## src/rtl/cache_line_axi_ctrl.sv

```systemverilog
// rtl/cache_line_axi_ctrl.sv - cache-line writeback/refill sequencer in front of the AXI4 master
module cache_line_axi_ctrl #(
  parameter int LINE_WORDS = 8,
  parameter int ADDR_W     = 32
) (
  input  logic                     clk,
  input  logic                     arst,
  input  logic                     i_wb_req,
  input  logic                     i_fill_req,
  input  logic [ADDR_W-1:0]        i_wb_addr,
  input  logic [ADDR_W-1:0]        i_fill_addr,
  input  logic [LINE_WORDS*64-1:0] i_wb_line,
  output logic [LINE_WORDS*64-1:0] o_fill_line,
  output logic                     o_busy,
  output logic                     o_done,
  output logic                     o_write_req,
  output logic                     o_read_req,
  output logic [ADDR_W-1:0]        o_addr,
  output logic [63:0]              o_write_data,
  output logic [7:0]               o_axi_len,
  output logic [2:0]               o_axi_size,
  output logic [1:0]               o_axi_burst,
  output logic [7:0]               o_axi_strb,
  input  logic [63:0]              i_read_data,
  input  logic                     i_axi_done,
  input  logic                     i_axi_handshake
);

  localparam int CW  = $clog2(LINE_WORDS);
  localparam int OFF = $clog2(LINE_WORDS * 8);
  localparam logic [CW-1:0]     LAST       = CW'(LINE_WORDS - 1);
  localparam logic [ADDR_W-1:0] ALIGN_MASK = ~((ADDR_W'(1) << OFF) - ADDR_W'(1));

  typedef enum logic [2:0] {
    S_IDLE, S_WB_REQ, S_WB_DATA, S_FILL_REQ, S_FILL_DATA, S_DONE
  } state_t;

  state_t                        state;
  logic [CW-1:0]                 cnt;
  logic                          pend_fill;
  logic                          fill_full;
  logic [ADDR_W-1:0]             fill_addr_q;
  logic [LINE_WORDS-1:0][63:0]   line_q;
  logic [LINE_WORDS-1:0][63:0]   fill_q;

  assign o_fill_line  = fill_q;
  assign o_write_data = line_q[cnt];
  assign o_axi_len    = 8'(LINE_WORDS - 1);
  assign o_axi_size   = 3'b011;
  assign o_axi_burst  = 2'b01;
  assign o_axi_strb   = 8'hFF;

  always_ff @(posedge clk) begin
    if (arst) begin
      state       <= S_IDLE;
      cnt         <= '0;
      pend_fill   <= 1'b0;
      fill_full   <= 1'b0;
      fill_addr_q <= '0;
      line_q      <= '0;
      fill_q      <= '0;
      o_busy      <= 1'b0;
      o_done      <= 1'b0;
      o_write_req <= 1'b0;
      o_read_req  <= 1'b0;
      o_addr      <= '0;
    end else begin
      o_write_req <= 1'b0;
      o_read_req  <= 1'b0;
      o_done      <= 1'b0;
      case (state)
        S_IDLE: begin
          if (i_wb_req) begin
            line_q      <= i_wb_line;
            fill_addr_q <= i_fill_addr;
            pend_fill   <= i_fill_req;
            o_addr      <= i_wb_addr & ALIGN_MASK;
            o_write_req <= 1'b1;
            o_busy      <= 1'b1;
            state       <= S_WB_REQ;
          end else if (i_fill_req) begin
            fill_addr_q <= i_fill_addr;
            pend_fill   <= 1'b0;
            o_addr      <= i_fill_addr & ALIGN_MASK;
            o_read_req  <= 1'b1;
            o_busy      <= 1'b1;
            state       <= S_FILL_REQ;
          end
        end
        S_WB_REQ: begin
          cnt   <= '0;
          state <= S_WB_DATA;
        end
        S_WB_DATA: begin
          if (i_axi_handshake && cnt != LAST) cnt <= cnt + 1'b1;
          if (i_axi_done) begin
            if (pend_fill) begin
              o_addr     <= fill_addr_q & ALIGN_MASK;
              o_read_req <= 1'b1;
              state      <= S_FILL_REQ;
            end else begin
              o_done <= 1'b1;
              state  <= S_DONE;
            end
          end
        end
        S_FILL_REQ: begin
          cnt       <= '0;
          fill_full <= 1'b0;
          state     <= S_FILL_DATA;
        end
        S_FILL_DATA: begin
          // fill_full stops a beat past the end from overwriting the last word
          if (i_axi_handshake && !fill_full) begin
            fill_q[cnt] <= i_read_data;
            if (cnt == LAST) fill_full <= 1'b1;
            else             cnt       <= cnt + 1'b1;
          end
          if (i_axi_done) begin
            o_done <= 1'b1;
            state  <= S_DONE;
          end
        end
        S_DONE: begin
          o_busy <= 1'b0;
          state  <= S_IDLE;
        end
        default: begin
          o_busy <= 1'b0;
          state  <= S_IDLE;
        end
      endcase
    end
  end

endmodule

```

## config.mk

```make
export PLATFORM = ihp-sg13g2
export DESIGN_NAME = cache_line_axi_ctrl
export DESIGN_NICKNAME = d
export VERILOG_FILES = /design/src/rtl/cache_line_axi_ctrl.sv
export SDC_FILE = /design/constraint.sdc
export NUM_CORES = 2
export LEC_CHECK = 0
export BUFFER_PORTS_ARGS = -buffer_cell sg13g2_buf_4
export CORE_UTILIZATION = 50
export DETAILED_ROUTE_END_ITERATION = 6
export HOLD_SLACK_MARGIN = 0.05
export PLACE_DENSITY = 0.82
export RECOVER_POWER = 25
export SETUP_SLACK_MARGIN = 0.4
export SKIP_CTS_REPAIR_TIMING = 1
export SLEW_MARGIN = 10
export SYNTH_ARGS = -nofsm -noshare
export SYNTH_HDL_FRONTEND = slang
export SYNTH_SLANG_ARGS = --single-unit
```

## constraint.sdc

```tcl
create_clock -name clk -period 2.37 [get_ports clk]
set_input_delay 0.1185 -clock clk [delete_from_list [all_inputs] [get_ports clk]]
set_output_delay 0.1185 -clock clk [all_outputs]
set_load 0.01 [all_outputs]
```

== Word-level counts from Yosys, hierarchy flattened ==
Index checks and enable logic that the tools add are counted.

* Add/subtract/negate cells: 1
* Multiply operators: 0
* Div/mod/pow operators: 0
* $lt $le $gt $ge: 2
* Eq/ne operators: 14
* Shifts and indexed selects: 0
* Mux-type cells: 40
* Bitwise operators: 2
* Reduce and logical (&&, ||, !) cells: 20

{| class="wikitable"
|+ Operators by type and width
! cell !! number
|-
| bitwise mux 512 bit || 1
|-
| binary-select mux 64 bit (select 3 bit) || 1
|-
| demux 64 bit (select 3 bit) || 1
|-
| 2-to-1 mux 32 bit || 6
|-
| 2-to-1 mux 64 bit || 2
|-
| one-hot mux 32 bit (2 select lines) || 1
|-
| 2-to-1 mux 3 bit || 8
|-
| one-hot mux 3 bit (5 select lines) || 1
|-
| 2-to-1 mux 1 bit || 14
|-
| != test 2 bit (second input constant) || 7
|-
| one-hot mux 3 bit (3 select lines) || 1
|-
| one-hot mux 1 bit (2 select lines) || 4
|-
| AND reduction 2 bit || 4
|-
| AND reduction 4 bit || 2
|-
| == test 3 x 2 -> 1 bit (second input constant) || 2
|-
| == test 3 bit (second input constant) || 2
|-
| != test 3 bit (second input constant) || 2
|-
| AND reduction 3 bit || 2
|-
| nonzero test 2 bit || 3
|-
| less-than comparator 3 x 4 -> 1 bit (second input constant) || 1
|-
| OR reduction 2 bit || 2
|-
| OR reduction 4 bit || 1
|-
| adder 3 x 1 -> 3 bit (second input constant) || 1
|-
| == test 3 x 1 -> 1 bit (second input constant) || 1
|-
| other kinds (6) || 9
|}

* Register bits: 1100
* Bits in latches: 0
* Memory bits (writable): 0
* ROM bits: 0
* Input bits: 646
* Memories: 0

== Longest topological paths before layout ==
* Word-level depth: 5
* Depth in mapped cells: 11
* Gate-level depth less buffers: 5

== Least setup slack after synthesis ==
OpenSTA, ideal clock, no wires.

* Path type: register -> register
* Start: register state[1]
* End: register fill_q, in the netlist o_fill_line[195]
* Arrival time: 1.095 ns
* Data required time: 2.242 ns
* Path slack: 1.147 ns
* Stages on the path, launching flop included: 11
* Cells stage by stage: dfrbpq_1 -> buf_8 -> or2_1 -> buf_8 -> nor3_2 -> buf_8 -> and3_2 -> buf_16 -> buf_16 -> nand2_2 -> a21oi_2

* Longest elaborated chain between the ends: 2

{| class="wikitable"
|+ Ends and longest elaborated chain
! what !! line !! text
|-
| start: declaration || 38 || <nowiki>state_t state;</nowiki>
|-
| start signal: assignment || 55 || <nowiki>state <= S_IDLE;</nowiki>
|-
| start signal: assignment || 80 || <nowiki>state <= S_WB_REQ;</nowiki>
|-
| start signal: assignment || 87 || <nowiki>state <= S_FILL_REQ;</nowiki>
|-
| == test 3 bit || 71 || <nowiki>case (state)</nowiki>
|-
| AND reduction 2 bit (no line) || -- ||
|-
| end signal: indexed assignment || 115 || <nowiki>fill_q[cnt] <= i_read_data;</nowiki>
|-
| end: declaration || 44 || <nowiki>logic [LINE_WORDS-1:0][63:0] fill_q;</nowiki>
|}

Every way passes these cells.
A chain may end at the register's enable or synchronous reset.

== Worst setup path in the final report ==
* Start: register state[1]
* End: register line_q[486] (netlist name)

* Longest elaborated chain between the ends: 2

{| class="wikitable"
|+ Ends and longest elaborated chain
! what !! line !! text
|-
| zero test 3 bit || 71 ||
|-
| AND reduction 2 bit (no line) || -- ||
|-
| end signal: assignment || 74 || <nowiki>line_q <= i_wb_line;</nowiki>
|-
| end: declaration || 43 || <nowiki>logic [LINE_WORDS-1:0][63:0] line_q;</nowiki>
|}

Every way passes these cells.

==> reports/results.tsv <==
metric	value	unit
top_usage_layer	Metal2	
slew_headroom	79.4	%
worstHoldPathCells	5	
wl	347	mm
hold_viol	0	
hold_class	in2reg	
synth.distinct_cells	36	
grtUsageTotal	15.4	%
finClkSkew	0.0131	ns
final_cells	8488	
min_period_over_period	81.0	%
cts_sinks	1088	
fin_nets	9128	
synth_compound_gate_area_share	12.6	%
crit_fanout	8	
syn_area_per_cell	19.6	um^2
ir_worst_vdd	14.2	mV
cts_made_buffers	185	
dieHeight	485	um
grt_util_metal4	1.66	%
power_leakage	5180	nW
clk_path_buf_depth	4	
synth.area.mux_share	6.86	%
grt_pass1_vias	46500	
final.setup.tns	0	ns
finalSetupViolCount	0	
violations	max-fanout violations	
die_area	236000	um^2
tightest_slew	0.515	ns
row_count	118	
gp_congestion	0.645	
grt_max_degree	17	
powerDensity	371	nW/um^2
metal3_usage	24.9	%
cap_violations	0	
use_metal2	36.1	%
dpl.hpwl	240	mm
fanout_violations	1	
synthXorXnorAreaFrac	0	%
synthSimpleGateAreaFrac	17.4	%
fillers	8157	
numPortBuffers	1239	
clock_latency	0.43	ns
ios	1279	
core_area	201000	um^2
fin_util	69.2	%
grt-ovfl-total	0	
yosys_warnings	1	
drc	0	
avgViaCountPerCell	6.30	
place_inst	7670	
antenna_found_initial	0	
cts_tree	done	
clock_tree.root_cell	buf_16	
timing.final.crit_period	1.92	ns
synth_comb_area_leader	simple AND/OR/NAND/NOR gates	
nWellTaps	0	
ff2ff_path_depth	9	
dieWidth	485	um
outcome	finished with violations	
clock.fmax	521	MHz
ys_ff_latch	1088	
netlist_area	101000	um^2
rsz0062_at_grt	yes	
syn2layout_area_growth	36.8	%
endpoint_kind	register	
final_common_cell	nand2_1	
seq_area_frac_synth	52.5	%
ant_nets	0	
routedWlPerCell	40.9	um
worstPathArrival	2.19	ns
slew_violations	0	
drive_gt1_share	24.5	%
path_class	reg2reg	
vias	53400	
power.total	51.5	mW
layout_common_cells	nand2_1 (1731), tiehi (1102), dfrbpq_1 (1087)	
syn_inst	5166	
diodes	0	
grt_pass1_wl	406	mm
startpoint_type	register	
clk_pin_slew_worst_paths	0.03	ns
dr.pass1.iters	5	
h-tree-depth	5	
required	2.64	ns
start_util	50.6	%
first_iter_violations	5633	
## synth_stat cells, drive strengths merged
cell type	count	share of area, %
a21o	2	0.025
a21oi	1082	12
a221oi	1	0.014
a22oi	4	0.043
and2	5	0.050
and3	5	0.063
and4	1	0.014
buf	519	11
dfrbpq	1088	53
inv	6	0.032
mux2	117	2.1
mux4	127	4.8
nand2	2131	17
nand2b	29	0.26
nand3	5	0.045
nand3b	3	0.038
nand4	1	0.011
nor2	13	0.10
nor2b	9	0.080
nor3	6	0.068
nor4	2	0.021
o21ai	6	0.054
or2	2	0.018
tiehi	1	0.0072
tielo	1	0.0072
## cell type report
| class | count | area (um^2) | share of cell area [%] |
|---|---|---|---|
| repair buffers | 2535 | 31200 | 22.4 |
| multi-input cells | 3551 | 37500 | 27.0 |
| tie cells | 1115 | 8090 | 5.83 |
| flip-flops and latches | 1088 | 53300 | 38.4 |
| inverters | 6 | 34.5 | 0.0248 |
| clock buffers | 193 | 8750 | 6.31 |
## cell families after synthesis
family,Yosys count
buf+inv,525
simple gates,2212
flops,1088
other cells,2
mux,244
compound gates,1095
## power by group
| part | switching [mW] | internal, mW |
|---|---|---|
| combinational | 3.57 | 3.19 |
| sequential | 0.426 | 26.2 |
| clock | 6.21 | 11.9 |
| total | 10.2 | 41.2 |
## sequential cells by signal, indices dropped and copies added, names as in the netlist
register	count
cnt	3
fill_addr_q	26
fill_full	1
line_q	512
o_addr	26
o_busy	1
o_done	1
o_fill_line	512
o_read_req	1
o_write_req	1
pend_fill	1
state	3
## per-stage QoR
| step | instance area [um^2] | setup WS (ns) | hold slack [ns] |
|---|---|---|---|
| after floorplan | 110000 | 1.15 | 0.218 |
| after global placement | 122000 | 0.471 | 0.284 |
| after detailed placement | 122000 | 0.442 | 0.286 |
| after CTS | 131000 | 0.0193 | -0.255 |
| after global routing | 139000 | 0.340 | 0.0514 |
| final | 139000 | 0.450 | 0.138 |
## path summary, 6_finish.rpt
check | from | slack (ns) | end
worst max-delay path | state[1] | 0.45 | line_q[486]
worst min-delay path | i_wb_addr[14] | 0.14 | o_addr[14]
worst max register to register | state[1] | 0.45 | line_q[486]
worst min register to register | o_addr[17] | 0.29 | o_addr[17]
## per-layer routing
metal / share of wire [%] / up-vias / wire, um
Metal5: 0.51 / - / 1790
Metal4: 12 / 152 / 43300
Metal3: 41 / 4004 / 141000
Metal2: 47 / 25700 / 161000
Metal1: - / 23500 / -
## worst max-delay path: stages, from the launching register on
cell and delay (ns):
dfrbpq_1 0.19, or2_1 0.23, nor2_2 0.10, and2_1 0.18, buf_4 0.19, buf_2 0.18
buf_1 0.20, buf_1 0.25, nand2_1 0.14, a21oi_1 0.12
Note: power is estimated with default switching activity, not from simulation.
